$ cat src/rtl/sobel_pkg.sv
// Shared constants and FSM encoding for the Sobel frame sequencer.
// Image geometry defaults, window layout and controller states.
package sobel_pkg;

  localparam int MAX_ROW_D = 480;
  localparam int MAX_COL_D = 640;
  localparam int ADDR_W_D  = 19;

  localparam int ROWCOL_W = 10;
  localparam int PIX_W    = 8;
  localparam int WIN_N    = 9;
  localparam int WIN_LAST = WIN_N - 1;
  localparam int WIN_W    = WIN_N * PIX_W;

  typedef enum logic [2:0] {
    ST_IDLE,
    ST_SETUP,
    ST_FETCH,
    ST_COMPUTE,
    ST_WRITE,
    ST_NEXT,
    ST_DONE
  } state_t;

endpackage

$ cat src/rtl/sobel_frame_sequencer_fetch.sv
// 3x3 window read sequencer: nine reads on consecutive cycles,
// each captured one cycle later into its window slot.
module sobel_window_fetch
  import sobel_pkg::*;
#(
  parameter int MAX_COL = MAX_COL_D,
  parameter int ADDR_W  = ADDR_W_D
) (
  input  logic                clk,
  input  logic                rst_n,
  input  logic                go,
  input  logic                clear,
  input  logic [ROWCOL_W-1:0] row,
  input  logic [ROWCOL_W-1:0] col,
  output logic                mem_rd_en,
  output logic [ADDR_W-1:0]   mem_rd_addr,
  input  logic [PIX_W-1:0]    mem_rd_data,
  output logic [WIN_W-1:0]    win_pix,
  output logic                win_done
);

  logic [3:0]        k;
  logic [1:0]        dr;
  logic [1:0]        dc;
  logic [1:0]        nxt_dr;
  logic [1:0]        nxt_dc;
  logic              cap_en;
  logic [3:0]        cap_k;
  logic [ADDR_W-1:0] go_addr;
  logic [ADDR_W-1:0] step_addr;

  function automatic logic [ADDR_W-1:0] addr_of(
    input logic [ROWCOL_W-1:0] r,
    input logic [ROWCOL_W-1:0] c,
    input logic [1:0]          d_r,
    input logic [1:0]          d_c
  );
    logic [ADDR_W-1:0] rr;
    logic [ADDR_W-1:0] cc;
    rr = ADDR_W'(r) + ADDR_W'(d_r) - ADDR_W'(1);
    cc = ADDR_W'(c) + ADDR_W'(d_c) - ADDR_W'(1);
    return rr * ADDR_W'(MAX_COL) + cc;
  endfunction

  // Next window offset in raster order and the matching read addresses.
  always_comb begin
    nxt_dr = dr;
    nxt_dc = dc + 2'd1;
    if (dc == 2'd2) begin
      nxt_dc = 2'd0;
      nxt_dr = dr + 2'd1;
    end
    go_addr   = addr_of(row, col, 2'd0, 2'd0);
    step_addr = addr_of(row, col, nxt_dr, nxt_dc);
  end

  // Read issue: one strobe per cycle for slots 0..8.
  always_ff @(posedge clk or negedge rst_n) begin
    if (!rst_n) begin
      mem_rd_en   <= 1'b0;
      mem_rd_addr <= '0;
      k           <= '0;
      dr          <= '0;
      dc          <= '0;
    end else if (clear) begin
      mem_rd_en <= 1'b0;
      k         <= '0;
      dr        <= '0;
      dc        <= '0;
    end else if (go) begin
      mem_rd_en   <= 1'b1;
      mem_rd_addr <= go_addr;
      k           <= '0;
      dr          <= '0;
      dc          <= '0;
    end else if (mem_rd_en) begin
      if (k == 4'(WIN_LAST)) begin
        mem_rd_en <= 1'b0;
      end else begin
        k           <= k + 4'd1;
        dr          <= nxt_dr;
        dc          <= nxt_dc;
        mem_rd_addr <= step_addr;
      end
    end
  end

  // Capture: read data lands one cycle after its strobe.
  always_ff @(posedge clk or negedge rst_n) begin
    if (!rst_n) begin
      cap_en  <= 1'b0;
      cap_k   <= '0;
      win_pix <= '0;
    end else begin
      cap_en <= mem_rd_en && !clear;
      cap_k  <= k;
      if (cap_en && !clear) begin
        win_pix[{cap_k, 3'b000} +: PIX_W] <= mem_rd_data;
      end
    end
  end

  assign win_done = cap_en && (cap_k == 4'(WIN_LAST));

endmodule

$ cat src/rtl/sobel_frame_sequencer.sv
// Frame controller: raster scan, border handling, window fetch,
// Sobel core handoff and output write handshake.
module sobel_frame_sequencer
  import sobel_pkg::*;
#(
  parameter int MAX_ROW = MAX_ROW_D,
  parameter int MAX_COL = MAX_COL_D,
  parameter int ADDR_W  = ADDR_W_D
) (
  input  logic                clk,
  input  logic                rst_n,
  input  logic                start,
  input  logic                abort,
  output logic                busy,
  output logic                done,
  output logic [ROWCOL_W-1:0] row,
  output logic [ROWCOL_W-1:0] col,
  output logic                mem_rd_en,
  output logic [ADDR_W-1:0]   mem_rd_addr,
  input  logic [PIX_W-1:0]    mem_rd_data,
  output logic                win_valid,
  output logic [WIN_W-1:0]    win_pix,
  input  logic                sobel_valid,
  input  logic [PIX_W-1:0]    sobel_pix,
  output logic                wr_valid,
  output logic [ADDR_W-1:0]   wr_addr,
  output logic [PIX_W-1:0]    wr_data,
  input  logic                wr_ready
);

  state_t            state;
  logic              abort_pend;
  logic              last_row;
  logic              last_col;
  logic              border;
  logic              fetch_go;
  logic              fetch_clear;
  logic              win_done;
  logic [ADDR_W-1:0] pix_addr;

  // Position decode and fetch control.
  always_comb begin
    last_row    = row == ROWCOL_W'(MAX_ROW - 1);
    last_col    = col == ROWCOL_W'(MAX_COL - 1);
    border      = (row == '0) || last_row || (col == '0) || last_col;
    pix_addr    = ADDR_W'(row) * ADDR_W'(MAX_COL) + ADDR_W'(col);
    fetch_go    = (state == ST_SETUP) && !border && !abort;
    fetch_clear = abort &&
      (state inside {ST_SETUP, ST_FETCH, ST_COMPUTE, ST_NEXT});
  end

  sobel_window_fetch #(
    .MAX_COL (MAX_COL),
    .ADDR_W  (ADDR_W)
  ) u_fetch (
    .clk         (clk),
    .rst_n       (rst_n),
    .go          (fetch_go),
    .clear       (fetch_clear),
    .row         (row),
    .col         (col),
    .mem_rd_en   (mem_rd_en),
    .mem_rd_addr (mem_rd_addr),
    .mem_rd_data (mem_rd_data),
    .win_pix     (win_pix),
    .win_done    (win_done)
  );

  // Frame FSM with registered status, counters and write port.
  always_ff @(posedge clk or negedge rst_n) begin
    if (!rst_n) begin
      state      <= ST_IDLE;
      busy       <= 1'b0;
      done       <= 1'b0;
      win_valid  <= 1'b0;
      wr_valid   <= 1'b0;
      abort_pend <= 1'b0;
      row        <= '0;
      col        <= '0;
      wr_addr    <= '0;
      wr_data    <= '0;
    end else begin
      win_valid <= 1'b0;
      done      <= 1'b0;
      if (fetch_clear) begin
        state <= ST_IDLE;
        busy  <= 1'b0;
        row   <= '0;
        col   <= '0;
      end else begin
        unique case (state)
          ST_IDLE: begin
            if (start && !abort) begin
              busy  <= 1'b1;
              row   <= '0;
              col   <= '0;
              state <= ST_SETUP;
            end
          end
          ST_SETUP: begin
            if (border) begin
              wr_valid <= 1'b1;
              wr_addr  <= pix_addr;
              wr_data  <= '0;
              state    <= ST_WRITE;
            end else begin
              state <= ST_FETCH;
            end
          end
          ST_FETCH: begin
            if (win_done) begin
              win_valid <= 1'b1;
              state     <= ST_COMPUTE;
            end
          end
          ST_COMPUTE: begin
            if (sobel_valid) begin
              wr_valid <= 1'b1;
              wr_addr  <= pix_addr;
              wr_data  <= sobel_pix;
              state    <= ST_WRITE;
            end
          end
          ST_WRITE: begin
            if (abort) abort_pend <= 1'b1;
            if (wr_ready) begin
              wr_valid   <= 1'b0;
              abort_pend <= 1'b0;
              if (abort || abort_pend) begin
                state <= ST_IDLE;
                busy  <= 1'b0;
                row   <= '0;
                col   <= '0;
              end else begin
                state <= ST_NEXT;
              end
            end
          end
          ST_NEXT: begin
            if (last_col) begin
              col <= '0;
              if (last_row) begin
                row   <= '0;
                done  <= 1'b1;
                state <= ST_DONE;
              end else begin
                row   <= row + ROWCOL_W'(1);
                state <= ST_SETUP;
              end
            end else begin
              col   <= col + ROWCOL_W'(1);
              state <= ST_SETUP;
            end
          end
          ST_DONE: begin
            busy  <= 1'b0;
            state <= ST_IDLE;
          end
          default: state <= ST_IDLE;
        endcase
      end
    end
  end

endmodule

$ cat config.mk
export PLATFORM = ihp-sg13g2
export DESIGN_NAME = sobel_frame_sequencer
export DESIGN_NICKNAME = d
export VERILOG_FILES = /design/src/rtl/sobel_pkg.sv /design/src/rtl/sobel_frame_sequencer_fetch.sv /design/src/rtl/sobel_frame_sequencer.sv
export SDC_FILE = /design/constraint.sdc
export NUM_CORES = 1
export LEC_CHECK = 0
export BUFFER_PORTS_ARGS = -buffer_cell sg13g2_buf_2
export CAP_MARGIN = 10
export CORE_ASPECT_RATIO = 1.1
export CORE_MARGIN = 20
export CORE_UTILIZATION = 30
export DETAILED_ROUTE_END_ITERATION = 12
export GPL_TIMING_DRIVEN = 0
export PLACE_DENSITY = 0.56
export SLEW_MARGIN = 20
export SYNTH_ARGS = -nofsm -noshare
export SYNTH_HDL_FRONTEND = slang
export SYNTH_SLANG_ARGS = --single-unit
$ cat constraint.sdc
create_clock -name clk -period 4.1 [get_ports clk]
set_input_delay 0.82 -clock clk [delete_from_list [all_inputs] [get_ports clk]]
set_output_delay 0.82 -clock clk [all_outputs]
set_load 0.01 [all_outputs]
# After elaboration in Yosys (flattened, before gate mapping)
# Cells that the tools add are included.
# totals
output_inout_bits	143
register_bits	160
elab_cells	161
# classes
mux	66
shifts	2
n_addsub	15
n_eq_ne	22
n_reduce_logical	34
bitwise_logic	1
multipliers	3
# op_table
cell	n
$mux 19	5
$mux 10	8
$bwmux 72	1
$shift 8x9->72 const A	1
$shiftx 8x9->72	1
$pmux 10 s3	2
$add 19x19->19	2
$mul 19x3->12 const B	2
$pmux 19 s2	1
$sub 19x1->19 const B	2
$mux 3	9
$add 10x2->11	2
$sub 10x1->11 const B	2
$add 10x1->10 const B	2
$logic_not 10->1	2
$mux 1	20
$mux 2	10
$add 19x10->19	1
$ne 3x2->1 const B	6
$pmux 3 s6	1
$mux 4	4
$mux 8	2
$pmux 8 s2	1
$reduce_and 4->1	4
25 further kinds	52

# Longest topological paths before layout
# logic_depth
depth_word	9
depth_mapped	19
ltp_nobuf	14

# Modules after synthesis
# From an unflattened synthesis, not the netlist that was laid out.
# hier_totals
hier_cells	1515
hier_area_um2	22089.4
# by_module_without_submodules
mod	area_each_um2	cells_per_inst	seq_area_each_um2	instances
sobel_window_fetch	15058.8	1028	5143.8	1
sobel_frame_sequencer	7030.6	487	2694.4	1

# Worst setup path before layout
# No wires, ideal clock.
# synth_timing
kind	register to register
start	register u_fetch.dc[1]
end	register u_fetch.mem_rd_addr[17]
t_arrival_ps	2441
stages_incl_launch_ff	19
slack_ps	1520
synth_period_minus_slack_ps	2580
cell_sequence	dfrbpq_1 > buf_16 > nand3b_1 > a22oi_1 > buf_4 > and3_1 > buf_8 > nand4_1 > xnor2_1 > buf_4 > o21ai_1 > xnor2_1 > xor2_1 > xor2_1 > and2_2 > and3_1 > o21ai_1 > xnor2_1 > a221oi_1
# synth_between
elab_chain_cells	9
# synth_rtl
item	line	source
start, declared	sobel_frame_sequencer_fetch.sv:24	logic [1:0] dc;
start signal, assigned	sobel_frame_sequencer_fetch.sv:82	dc <= nxt_dc;
$eq 2x2->1	sobel_frame_sequencer_fetch.sv:49	if (dc == 2'd2) begin
$mux 2	sobel_frame_sequencer_fetch.sv:49	
$add 10x2->11	sobel_frame_sequencer_fetch.sv:40	rr = ADDR_W'(r) + ADDR_W'(d_r) - ADDR_W'(1);
$sub 19x1->19	sobel_frame_sequencer_fetch.sv:40	
$mul 19x3->12	sobel_frame_sequencer_fetch.sv:42	return rr * ADDR_W'(MAX_COL) + cc;
$add 19x19->19 (*)	sobel_frame_sequencer_fetch.sv:42	
$mux 19 (*)	sobel_frame_sequencer_fetch.sv:77	if (k == 4'(WIN_LAST)) begin
$mux 19 (*)	sobel_frame_sequencer_fetch.sv:76	end else if (mem_rd_en) begin
$mux 19 (*)	sobel_frame_sequencer_fetch.sv:70	end else if (go) begin
end signal, assigned	sobel_frame_sequencer_fetch.sv:72	mem_rd_addr <= go_addr;
end signal, assigned	sobel_frame_sequencer_fetch.sv:83	mem_rd_addr <= step_addr;
end, declared	sobel_frame_sequencer_fetch.sv:16	output logic [ADDR_W-1:0] mem_rd_addr,
# Every way passes the cells marked *; elsewhere a longest branch is shown, timed or not. The select of a mux whose other input is x is not followed.
# A chain may end at the register's enable or synchronous reset.

# Worst setup path in the final report
# Same ends and word-level chain as after synthesis.

==> metrics.md <==
| Metric | Value |
|---|---|
| Syn Inst Count | roughly 1400 |
| DRT Pass-1 Iters | 4 |
| Crit path DAT | about 3800 ps |
| Peak supply drop | approximately 4.1 mV |
| GR Util Metal2 | 19.36% |
| Final-layout fill cell count | approximately 4500 |
| Post-CTS sizing | 0 |
| Starting Density | 30.53% |
| IO Port Bufs | approximately 160 |
| Worst r2r path cells | 21 |
| Via density | about 6.6 |
| Achievable Freq | 0.2782 GHz |
| Metal4 Use GR | less than 1% |
| Antenna violations before repair | 0 |
| Worst-path maximum fanout | 8 |
| Vias in the first global route | 11320 |
| Hold_buf cts | 0 |
| Busiest grt layer | Metal2 |
| Final core occ | roughly 36% |
| 1st-iter DRT viols | 808 |
| Num CTS Buffers | 49 |
| Most common cell after layout, fill and taps aside | buf_1 |
| Worst slew pin tran | about 650 ps |
| Crit start category | register |
| Final WL | roughly 57000 um |
| Hold depth | 0 |
| Tap cells | 0 |
| Yosys reg bits | 160 |
| Mapped Area | 20820 um2 |
| Die ar. | roughly 92000 um2 |
| Htree depth | 5 |
| Worst path top cell family by delay | buffers and inverters |
| Tmin final | between 3000 and 4000 ps |
| First-pass GRT wire length | approximately 85000 um |
| Post-CTS setup repair buffer count | 0 |
| Cell Rows | 72 |
| Final Net Count | approximately 1800 |
| Final period utilization | between 80 and 90% |
| Via count | approximately 11000 |
| CTS Root Cell | buf_8 |
| Num ports | 165 |
| CTS tree | done |
| Area Growth Syn to Fin | 17.99% |
| Kind of critical path | register to register |
| ANT cells | 0 |
| Hold WC Path Type | register to register |
| TritonCTS Sinks | 160 |
| Routability Congestion | between 0.5 and 0.6 |
| Worst stage delay on the critical path | 250 ps |
| Synth warnings | 1 |
| Worst r2r src | u_fetch.dc[1]$_DFFE_PN0P_ |
| Total Power | around 4.9 mW |
| Crit path required time | 4320 ps |
| DRC violations left | 0 |
| Drt wl/cell | approximately 33 um |
| Avg Inst Size Synth | 14.67 um2 |
| Crit. End Element | register |
| Max-fanout violation count | 1 |
| Worst r2r dst | u_fetch.mem_rd_addr[17]$_DFFE_PN0P_ |
| Max Clock Skew | 25.71 ps |
| Core Area | just under 70000 um2 |
| Synthesized net count | roughly 1400 |
| Final setup fails | 0 |
| Grt Metal3 use | between 10% and 20% |
| Clock latency on the worst-skew pair | slightly below 400 ps |
| Slowest stage cell on the critical path | xnor2_1 |
| RSZ-0062 raised after global routing | false |
| R2r setup slk | approximately 500 ps |
| Final hold violations | 0 |
| Max Transition Viols Final | 0 |
| CTS clock-pin slew for the worst setup and hold paths | ~30 ps |
| Slew HR | ~74% |
| CP bufs+invs | 7 |
| Share of cells above drive strength 1 | 14.23% |
| Yosys cell types | 36 |
| Die H | ~320 um |
| Gr ovfl total | 0 |
| Crit path launch | u_fetch.dc[1]$_DFFE_PN0P_ |
| CP cell instances | buf_16 -> buf_1 -> nand3b_1 -> a22oi_1 -> buf_4 -> buf_1 -> and3_1 -> buf_8 -> nand4_1 -> xnor2_1 -> buf_4 -> buf_1 -> o21ai_1 -> xnor2_1 -> xor2_1 -> xor2_1 -> and2_2 -> and3_1 -> o21ai_1 -> xnor2_1 -> a221oi_1 |
| Hpwl dp | 46200 um |
| Sequential element share of the synthesized area | a little under two fifths |
| Max Cap Viol | 0 |
| Failing checks | fanout limit |
| CTS Buffer Depth | 3 |
| ANT nets after route | 0 |
| Pleak | 2850 nW |
| Largest net degree at the start of global routing | 17 |
| Pwr dens | approximately 200 nW/um2 |
| Status | complete, but fails checks |
| Most frequent cells in the layout | buf_1 (214), buf_2 (177), dfrbpq_1 (160) |
| Total track usage | under 10% |
| Hold Startpoint | u_fetch.k[3]$_DFFE_PN0P_ |
| Post-synth top flop | dfrbpq_1 |
| Die X | ~290 um |
| Setup tns final | 0 ps |
| Worst hold endpoint | u_fetch.cap_k[3]$_DFF_PN0_ |
==> worst reg2reg max path, stage delays in order (launching register included) <==
cell and delay [ps]:
dfrbpq_1 240, buf_16 110, buf_1 160, nand3b_1 190
a22oi_1 150, buf_4 130, buf_1 150, and3_1 180
buf_8 90, nand4_1 190, xnor2_1 170, buf_4 140
buf_1 170, o21ai_1 120, xnor2_1 250, xor2_1 220
xor2_1 180, and2_2 150, and3_1 130, o21ai_1 70
xnor2_1 120, a221oi_1 140
==> cell usage after synthesis, drive strengths merged (16+ instances only) <==
cell type,count,area share [%]
o21ai,139,6.1
nand2,118,4.1
buf,135,5.7
nand3,50,2.2
dfrbpq,160,38
a22oi,32,1.7
nor2,137,4.8
nand2b,33,1.4
mux2,110,9.6
and3,16,0.98
a21o,16,0.98
inv,46,1.2
xnor2,108,7.5
nor3,49,2.2
xor2,31,2.2
a221oi,18,1.3
nor2b,21,0.92
and2,32,1.4
a21oi,101,4.4
==> cell families after synthesis <==
family	synth area share, %
AND/OR/NAND/NOR	21.80
XOR/XNOR	9.692
flip-flops	37.65
AO/OA/AOI/OAI	14.38
multiplexers	9.587
buffers and inverters	6.886
==> power by group <==
group / total (mW) / internal [mW] / switching [mW]
registers: 2.50 / 2.42 / 0.0739
logic: 0.688 / 0.275 / 0.412
clock network: 1.71 / 1.16 / 0.547
total: 4.89 / 3.86 / 1.03
==> cell type report <==
type,instances,area [um2],area share (%)
Timing Repair Buffer,268,2241,9.122
Multi-Input combinational cell,1078,11550,47.01
Clock buffer,49,1504,6.124
Inverter,46,252.2,1.027
Buffer,135,1181,4.809
Sequential cell,160,7838,31.91
==> stage by stage <==
stage                     setup slack [ps]  cells  hold WS, ps  area [um2]
after floorplan                       1521   1419        193.0       20820
after detailed placement             560.4   1687        203.2       23060
after global routing                 102.7   1736        215.9       24560
final                                505.3   1736        208.8       24560
after CTS                            533.7   1736        210.6       24560
after global placement               891.0   1582        198.9       22300
==> worst max-delay path by stage <==
stage                                          endpoint  cells after the start
finish              u_fetch.mem_rd_addr[17]$_DFFE_PN0P_                     21
global placement                     row[6]$_DFFE_PN0P_                      1
floorplan           u_fetch.mem_rd_addr[17]$_DFFE_PN0P_                     18
CTS                 u_fetch.mem_rd_addr[18]$_DFFE_PN0P_                     22
detailed placement  u_fetch.mem_rd_addr[18]$_DFFE_PN0P_                     22
global route        u_fetch.mem_rd_addr[18]$_DFFE_PN0P_                     22
==> registers in the layout, indices dropped and copies added, names as in the netlist, 3 cells and up <==
name	cells
u_fetch.cap_k	4
state	3
u_fetch.win_pix	72
wr_addr	19
row	10
u_fetch.k	4
col	10
wr_data	8
u_fetch.mem_rd_addr	19
==> metal layers <==
metal	up-vias	wire [um]
Metal2	5339	27680
Metal1	5610	-
Metal3	462	26480
Metal5	-	57
Metal4	10	3214
(Power assumes the default switching activity.)
